$ cat config.mk
export PLATFORM = asap7
export DESIGN_NAME = lfsr_shift_engine
export DESIGN_NICKNAME = d
export VERILOG_FILES = /design/src/rtl/lfsr_pkg.sv /design/src/rtl/lfsr_step.sv /design/src/rtl/lfsr_shift_engine.sv
export SDC_FILE = /design/constraint.sdc
export NUM_CORES = 1
export LEC_CHECK = 0
export CORE_MARGIN = 1
export CORE_UTILIZATION = 50
export CORNER = TC
export CTS_BUF_LIST = BUFx16f_ASAP7_75t_R
export CTS_CLUSTER_SIZE = 10
export DETAILED_ROUTE_END_ITERATION = 8
export DONT_BUFFER_PORTS = 1
export MAX_ROUTING_LAYER = M5
export PLACE_DENSITY = 0.65
export SLEW_MARGIN = 15
export SYNTH_ARGS = -nofsm -noshare
export SYNTH_HDL_FRONTEND = slang
export SYNTH_SLANG_ARGS = --single-unit
$ cat constraint.sdc
# times in ps, capacitances in fF
create_clock -name clk -period 260 [get_ports clk]
set_clock_uncertainty 15 [all_clocks]
set_input_delay 26 -clock clk [delete_from_list [all_inputs] [get_ports clk]]
set_output_delay 26 -clock clk [all_outputs]
set_load 2 [all_outputs]
$ cat src/rtl/lfsr_pkg.sv
// Shared constants and types for the LFSR shift engine and its upstream
// shift-magnitude calculator.
package lfsr_pkg;
   localparam int              LFSR_WIDTH  = 16;
   localparam logic [15:0]     LFSR_TAPS   = 16'hB400;
   localparam int              SHIFT_MAG_W = 4;

   typedef enum logic [1:0] {
      IDLE  = 2'd0,
      SHIFT = 2'd1,
      DONE  = 2'd2
   } lfsr_state_e;
endpackage

$ cat src/rtl/lfsr_step.sv
// One combinational Galois LFSR step: shift right, fold TAPS in when the
// bit shifted out was set.
module lfsr_step #(
   parameter int               WIDTH = 16,
   parameter logic [WIDTH-1:0] TAPS  = 16'hB400
) (
   input  logic [WIDTH-1:0] i_state,
   output logic [WIDTH-1:0] o_next
);
   logic [WIDTH-1:0] w_shr;

   assign w_shr  = i_state >> 1;
   assign o_next = i_state[0] ? (w_shr ^ TAPS) : w_shr;
endmodule

$ cat src/rtl/lfsr_shift_engine.sv
// Sequential LFSR advance engine: loads a seed, advances it shift_mag steps
// one per cycle, then holds the result on a valid/ready output.
module lfsr_shift_engine
   import lfsr_pkg::*;
#(
   parameter int               WIDTH = LFSR_WIDTH,
   parameter logic [WIDTH-1:0] TAPS  = LFSR_TAPS
) (
   input  logic                   clk,
   input  logic                   rst,
   input  logic                   in_valid,
   output logic                   in_ready,
   input  logic [WIDTH-1:0]       seed,
   input  logic [SHIFT_MAG_W-1:0] shift_mag,
   output logic                   out_valid,
   input  logic                   out_ready,
   output logic [WIDTH-1:0]       result,
   output logic                   busy
);
   lfsr_state_e            r_fsm;
   logic [WIDTH-1:0]       r_state;
   logic [SHIFT_MAG_W-1:0] r_count;
   logic                   r_in_ready;
   logic                   r_out_valid;
   logic                   r_busy;
   logic [WIDTH-1:0]       w_next;

   lfsr_step #(
      .WIDTH (WIDTH),
      .TAPS  (TAPS)
   ) u_step (
      .i_state (r_state),
      .o_next  (w_next)
   );

   // Handshake outputs are registered alongside the state so they change
   // only on the edge that moves the FSM.
   always_ff @(posedge clk or posedge rst) begin
      if (rst) begin
         r_fsm       <= IDLE;
         r_state     <= '0;
         r_count     <= '0;
         r_in_ready  <= 1'b1;
         r_out_valid <= 1'b0;
         r_busy      <= 1'b0;
      end else begin
         case (r_fsm)
            IDLE: begin
               if (in_valid) begin
                  r_state    <= seed;
                  r_count    <= shift_mag;
                  r_in_ready <= 1'b0;
                  r_busy     <= 1'b1;
                  if (shift_mag == '0) begin
                     r_fsm       <= DONE;
                     r_out_valid <= 1'b1;
                  end else begin
                     r_fsm <= SHIFT;
                  end
               end
            end
            SHIFT: begin
               r_state <= w_next;
               r_count <= r_count - SHIFT_MAG_W'(1);
               if (r_count == SHIFT_MAG_W'(1)) begin
                  r_fsm       <= DONE;
                  r_out_valid <= 1'b1;
               end
            end
            DONE: begin
               if (out_ready) begin
                  r_fsm       <= IDLE;
                  r_out_valid <= 1'b0;
                  r_busy      <= 1'b0;
                  r_in_ready  <= 1'b1;
               end
            end
            default: begin
               r_fsm       <= IDLE;
               r_in_ready  <= 1'b1;
               r_out_valid <= 1'b0;
               r_busy      <= 1'b0;
            end
         endcase
      end
   end

   assign in_ready  = r_in_ready;
   assign out_valid = r_out_valid;
   assign busy      = r_busy;
   assign result    = r_state;
endmodule
==> summary.md, run 1 <==
| Metric | Value |
|---|---|
| Netlist cell types | `26` |
| H-tree Lvls | `1` |
| Dpl cell area | `23.97 um2` |
| Detailed Route WL | `446 um` |
| Fin crit period | `242.6 ps` |
| Routed via count | `1,609` |
| Flops & latches, synth | `25` |
| CP max FO | `12` |
| Die extent in x | `8.624 um` |
| Core Util, Final | `0.6072` |
| Worst EP arrival | `247 ps` |
| Reported max-cap violation count | `0` |
| Crit Path Category | `flop to flop` |
| Design Area, Final | `25.92 um2` |
| Post-Syn Instances | `165` |
| Initial DRC count | `43` |
| Startpoint Class | `flop` |
| Synthesized area | `21.94 um2` |
| Placement Setup Slack | `17.72 ps` |
| Hold/Removal Path Class | `input pin to flop` |
| CTS buffer count | `3` |
| Slowest stage cell on the critical path | `DFFASRHQNx1` |
| Crit share post-route | `0.9331` |
| Root Buffer Master | `BUFx16f` |
| Syn avg cell area | `0.1330 um2` |
| CTS tree | `done` |
| WL M2 | `158 um` |
| Worst ir drop on vdd | `6.416 mV` |
| Via density | `6.410` |
| Yosys Warn Count | `1` |
| Vias in the first global route | `1,549` |
| Sink Count | `25` |
| Final Hold Viols | `0` |
| Top Ports | `43` |
| M3 Wirelength | `209 um` |
| Total congestion overflow | `0` |
| Commonest non-fill, non-tap cell in the layout | `INVx1` |
| Global-route wire length before repair | `720 um` |
| Min Hold Slack | `1.674 ps` |
| Final #Nets | `228` |
| Pin count of the biggest net entering global routing | `21` |
| Final setup vio count | `0` |
| Routability Congestion | `0.5369` |
| Crit-path cells | `BUFx3 > AND2x2 > AOI211x1 > OR2x2 > AO21x1` |
| Count of standard-cell rows | `24` |
| PortBufs | `0` |
| WP buf/inv | `1` |
| Post-DP HPWL | `338.5 um` |
| Layout area overhead | `18.14%` |
| Final worst slack | `17.39 ps` |
| Gr usage total | `0.09796` |
| Commonest non-fill, non-tap cells in the layout | `INVx1, DFFASRHQNx1, TIEHIx1` |
| M4 wire length | `45 um` |
| Per-cell routed wire length | `1.777 um` |
| Relative slew margins | `0.5779` |
| Layout cell share with drive strength beyond 1 | `0.2414` |
| Fmax achieved | `4122 MHz` |
| Die Span Y | `8.624 um` |
| Setup Total Neg Slack | `0 ps` |
| RSZ-0062 raised after global routing | `false` |
| Max incr delay on CP | `67 ps` |
| Clock-pin slew on the worst setup and hold paths | `12 ps` |
| Ant. Diodes | `0` |
| Worst slew pin tran | `135.1 ps` |
| Antenna Nets Post-Route | `0` |
| Sequential-to-total area share from yosys stat | `0.4319` |
| Final Slew Violations | `0` |
| Die area | `74.37 um2` |
| Uppermost layer routed | `M5` |
| Clock Latency Late Sink | `37 ps` |
| Pwr/cell area | `29,660 nW/um2` |
| Register area | `9.477 um2` |
| Worst path required time | `264 ps` |
| Fill count | `242` |
| Leakage dissipation | `15.78 nW` |
| CP top delay family | `flip-flops` |
| Clock Tree Buf Depth | `2` |
| Core ar. | `42.69 um2` |
| Area of the multi-input gates | `9.550 um2` |
| Postcts setup bufs | `0` |
| Starting Density | `0.5140` |
| Pre-antenna DRT Iters | `3` |
| DRC viols | `0` |
| Crit. End Element | `flop` |
| Status | `complete, no violations` |
==> repair_timing <==
item,CTS,global route
resized for setup,0,0
hold buffers,13,0
endpoints found under the hold margin,27,0
==> synth_stat cells <==
library cell | n | area share
OAI21x1 | 1 | 0.0053
OA21x2 | 6 | 0.028
NOR2x1 | 6 | 0.024
INVx2 | 1 | 0.0027
BUFx4f | 1 | 0.0053
XOR2x2 | 3 | 0.022
AOI21x1 | 14 | 0.074
INVx3 | 1 | 0.0033
OR2x2 | 2 | 0.0080
INVx1 | 37 | 0.074
BUFx2 | 3 | 0.010
AO22x1 | 6 | 0.036
OR4x1 | 2 | 0.0093
AND3x1 | 9 | 0.036
AO32x1 | 2 | 0.011
OA211x2 | 10 | 0.053
AND2x2 | 2 | 0.0080
BUFx6f | 3 | 0.020
AOI211x1 | 1 | 0.0080
BUFx3 | 4 | 0.016
DFFASRHQNx1 | 25 | 0.43
TIEHIx1 | 1 | 0.0020
AO21x1 | 9 | 0.036
AO221x1 | 3 | 0.020
AOI22x1 | 2 | 0.013
OR3x1 | 11 | 0.044
==> metrics by stage <==
stage               std cells  total power [W]
floorplan                 189        0.0006168
global placement          234        0.0006397
detailed placement        234        0.0006466
CTS                       251        0.0007721
global route              251        0.0007959
finish                    251        0.0007689
==> state kept, by name (all words and copies together), names as in the netlist <==
name       count
result        16
busy           1
in_ready       1
r_fsm          2
r_count        4
out_valid      1
==> kinds of logic after synthesis <==
kind of cell | Yosys count | share of synthesized area
AO/OA/AOI/OAI | 54 | 0.2844
buffers and inverters | 50 | 0.1309
AND/OR/NAND/NOR | 32 | 0.1289
flip-flops | 25 | 0.4319
XOR/XNOR | 3 | 0.02193
other | 1 | 0.001993
==> layout make-up <==
| cell class | count | share of cell area |
|---|---|---|
| multi-input combinational | 89 | 0.3684 |
| sequential | 25 | 0.3656 |
| inverter | 39 | 0.06749 |
| timing repair buffer | 21 | 0.06355 |
| tap | 48 | 0.05399 |
| tie | 25 | 0.04218 |
| clock buffer | 3 | 0.03712 |
| clock inverter | 1 | 0.001687 |
==> metal layers <==
layer / GRT usage / vias up
M4: 0.03048 / 31
M5: 0.04162 / 0
M3: 0.1418 / 102
M7: - / -
M6: - / 0
M2: 0.1572 / 875
M1: - / 601
==> power breakdown <==
group          internal [W]  total [W]  leakage [nW]  switching [W]
logic              0.000179   0.000386          9.74       0.000208
clock network     0.0000808   0.000122          1.56      0.0000410
registers          0.000204   0.000261          4.47      0.0000570
total              0.000463   0.000769          15.8       0.000306
==> path summary, 6_finish.rpt <==
path | from | endpoint | slack (ps) | cells past startpoint
setup / recovery | r_fsm[1]$_DFFE_PP0P_ | in_ready$_DFFE_PP1P_ | 17 | 5
hold / removal | shift_mag[0] | r_count[0]$_DFFE_PP0P_ | 2 | 2
setup reg to reg | r_fsm[1]$_DFFE_PP0P_ | in_ready$_DFFE_PP1P_ | 17 | 5
hold reg to reg | busy$_DFFE_PP0P_ | busy$_DFFE_PP0P_ | 44 | 1
max in group asynchronous | rst | r_count[0]$_DFFE_PP0P_ | 146 | 3
min in group asynchronous | rst | result[5]$_DFFE_PP0P_ | 5 | 2
Power figures use the tool's default switching activity.
==> run 2, diff against run 1 <==
--- a/config.mk
+++ b/config.mk
@@ -5,15 +5,17 @@
 export SDC_FILE = /design/constraint.sdc
 export NUM_CORES = 1
 export LEC_CHECK = 0
+export CELL_PAD_IN_SITES_DETAIL_PLACEMENT = 1
+export CELL_PAD_IN_SITES_GLOBAL_PLACEMENT = 1
 export CORE_MARGIN = 1
-export CORE_UTILIZATION = 50
+export CORE_UTILIZATION = 48
 export CORNER = TC
 export CTS_BUF_LIST = BUFx16f_ASAP7_75t_R
 export CTS_CLUSTER_SIZE = 10
 export DETAILED_ROUTE_END_ITERATION = 8
 export DONT_BUFFER_PORTS = 1
 export MAX_ROUTING_LAYER = M5
-export PLACE_DENSITY = 0.65
+export PLACE_DENSITY = 0.77
 export SLEW_MARGIN = 15
 export SYNTH_ARGS = -nofsm -noshare
 export SYNTH_HDL_FRONTEND = slang
==> summary.md, run 2 (synthesis gave the netlist of run 1 again) <==
| Metric | Value |
|---|---|
| Fin crit period | `243.6 ps (+1.019 ps)` |
| Global-route wire length before repair | `750 um (+4.2%)` |
| Final Slew Violations | `0 (unchanged)` |
| Post-CTS Hold Buffers | `14 (+1)` |
| Starting Density | `0.5057 (-0.008292)` |
| Clock Tree Buf Depth | `2 (unchanged)` |
| Initial DRC count | `51 (+19%)` |
| Per-cell routed wire length | `1.859 um (+4.6%)` |
| Register area | `9.477 um2 (unchanged)` |
| Crit Path Category | `flop to flop` |
| Top Ports | `43 (unchanged)` |
| Worst path required time | `266 ps (+2 ps)` |
| DRC viols | `0 (unchanged)` |
| Core Util, Final | `0.5954 (-0.01181)` |
| Setup Total Neg Slack | `0 ps (unchanged)` |
| Max reg flops | `16 (unchanged)` |
| Pin count of the biggest net entering global routing | `29 (+38%)` |
| Status | `complete, no violations` |
| Clock Latency Late Sink | `38 ps (about the same)` |
| CP max FO | `12 (unchanged)` |
| H-tree Lvls | `1 (unchanged)` |
| Routability Congestion | `0.5418 (+0.91%)` |
| Layout area overhead | `17.74%` |
| Die extent in x | `8.761 um (+1.6%)` |
| Count of standard-cell rows | `24 (unchanged)` |
| Detailed Route WL | `463 um (+3.8%)` |
| CTS tree | `done` |
| Postcts setup bufs | `0 (unchanged)` |
| Ant. Diodes | `0 (unchanged)` |
| Pre-antenna DRT Iters | `4 (+1)` |
| Final setup vio count | `0 (unchanged)` |
| Sink Count | `25 (unchanged)` |
| Worst ir drop on vdd | `6.326 mV (-1.4%)` |
| Routed via count | `1,612 (+0.19%)` |
| Die area | `76.76 um2 (+3.2%)` |
| Fill count | `332 (+37%)` |
| Commonest non-fill, non-tap cell in the layout | `INVx1` |
| Worst slew pin tran | `76.09 ps (-58.98 ps)` |
| Antenna Nets Post-Route | `0 (unchanged)` |
| Gate power share | `0.491 (-0.011)` |
| Layout cell share with drive strength beyond 1 | `0.2388 (-0.002573)` |
| Post-DP HPWL | `342 um (+1.0%)` |
| Relative slew margins | `0.7622 (+0.1843)` |
| Post-CTS Resized | `0 (unchanged)` |
| Startpoint Class | `flop` |
| RSZ-0062 raised after global routing | `false` |
| Sw Pwr | `0.0003079 W (+0.71%)` |
| Hold/Removal Path Class | `input pin to flop` |
| Via density | `6.474 (+0.99%)` |
| Commonest non-fill, non-tap cells in the layout | `INVx1, DFFASRHQNx1, TIEHIx1` |
| Worst EP arrival | `249 ps (+3 ps)` |
| PortBufs | `0 (unchanged)` |
| Core ar. | `43.39 um2 (+1.6%)` |
| Die Span Y | `8.761 um (+1.6%)` |
| Fmax achieved | `4105 MHz (-0.42%)` |
| Crit share post-route | `0.9370 (+0.003918)` |
| CTS buffer count | `3 (unchanged)` |
| Area of the multi-input gates | `9.550 um2 (unchanged)` |
| Final Hold Viols | `0 (unchanged)` |
| Root Buffer Master | `BUFx16f` |
| Total congestion overflow | `0 (unchanged)` |
| Clock-pin slew on the worst setup and hold paths | `12 ps (about the same)` |
| Sw frac | `0.4018 (+0.004139)` |
| Pwr/cell area | `29,660 nW/um2 (about the same)` |
| Reported max-cap violation count | `0 (unchanged)` |
| Gr usage total | `0.09962 (+0.001662)` |
| Sequential Power Share | `0.346 (+0.007)` |
| Crit. End Element | `flop` |
| Final #Nets | `226 (-0.88%)` |
| Leakage dissipation | `15.71 nW (-0.41%)` |
| Internal | `0.0004585 W (-1.0%)` |
| Vias in the first global route | `1,580 (+2.0%)` |
| Min Hold Slack | `1.484 ps (-0.1895 ps)` |
| Power share of the clock group | `0.163 (+0.005)` |
-- run 2: power by group through the flow --
stage	Combinational, W	Sequential [W]	Clock [W]
6_report	0.000376	0.000265	0.000125
5_1_grt	0.000396	0.000270	0.000129
4_1_cts	0.000379	0.000266	0.000126
3_5_place_dp	0.000373	0.000268	0
3_3_place_gp	0.000367	0.000265	0
2_1_floorplan	0.000366	0.000251	0
-- run 2: metrics by stage --
step                      setup slack (ps)  cell area, um2  cells  total power [W]
after floorplan                      25.51           22.99    189        0.0006168
after global placement               21.29           23.77    231        0.0006327
after detailed placement             16.31           23.77    231        0.0006408
after CTS                            14.92           25.84    249        0.0007706
after global routing                 7.665           25.84    249        0.0007946
final                                16.37           25.84    249        0.0007664
-- run 2: cell type report --
cell class / instances / share of cell area
Inverter: 39 / 0.06772
Clock inverter: 1 / 0.003386
Sequential cell: 25 / 0.3668
Tie cell: 25 / 0.04232
Clock buffer: 3 / 0.03725
Timing Repair Buffer: 19 / 0.05869
Multi-Input combinational cell: 89 / 0.3696
Tap cell: 48 / 0.05418
-- run 2: worst max-delay path, cell delays in order (launching register included) --
cell and delay [ps]:
DFFASRHQNx1 67, BUFx3 36, AND2x2 30, AOI211x1 28, OR2x2 31, AO21x1 19
-- run 2: path summary, 6_finish.rpt --
kind | from | end | slack (ps) | cells past startpoint
min reg2reg | busy$_DFFE_PP0P_ | busy$_DFFE_PP0P_ | 43 | 1
max in group asynchronous | rst | in_ready$_DFFE_PP1P_ | 181 | 3
max | r_fsm[1]$_DFFE_PP0P_ | in_ready$_DFFE_PP1P_ | 16 | 5
min in group asynchronous | rst | result[3]$_DFFE_PP0P_ | 5 | 3
min | shift_mag[1] | r_count[1]$_DFFE_PP0P_ | 1 | 2
max reg2reg | r_fsm[1]$_DFFE_PP0P_ | in_ready$_DFFE_PP1P_ | 16 | 5
-- run 2: metal layers --
layer,wire length (um),global-route usage,vias to the layer above
M7,0,-,-
M6,0,-,0
M5,24,0.02750,0
M4,47,0.02091,26
M3,224,0.1571,122
M2,167,0.1665,867
M1,-,-,597
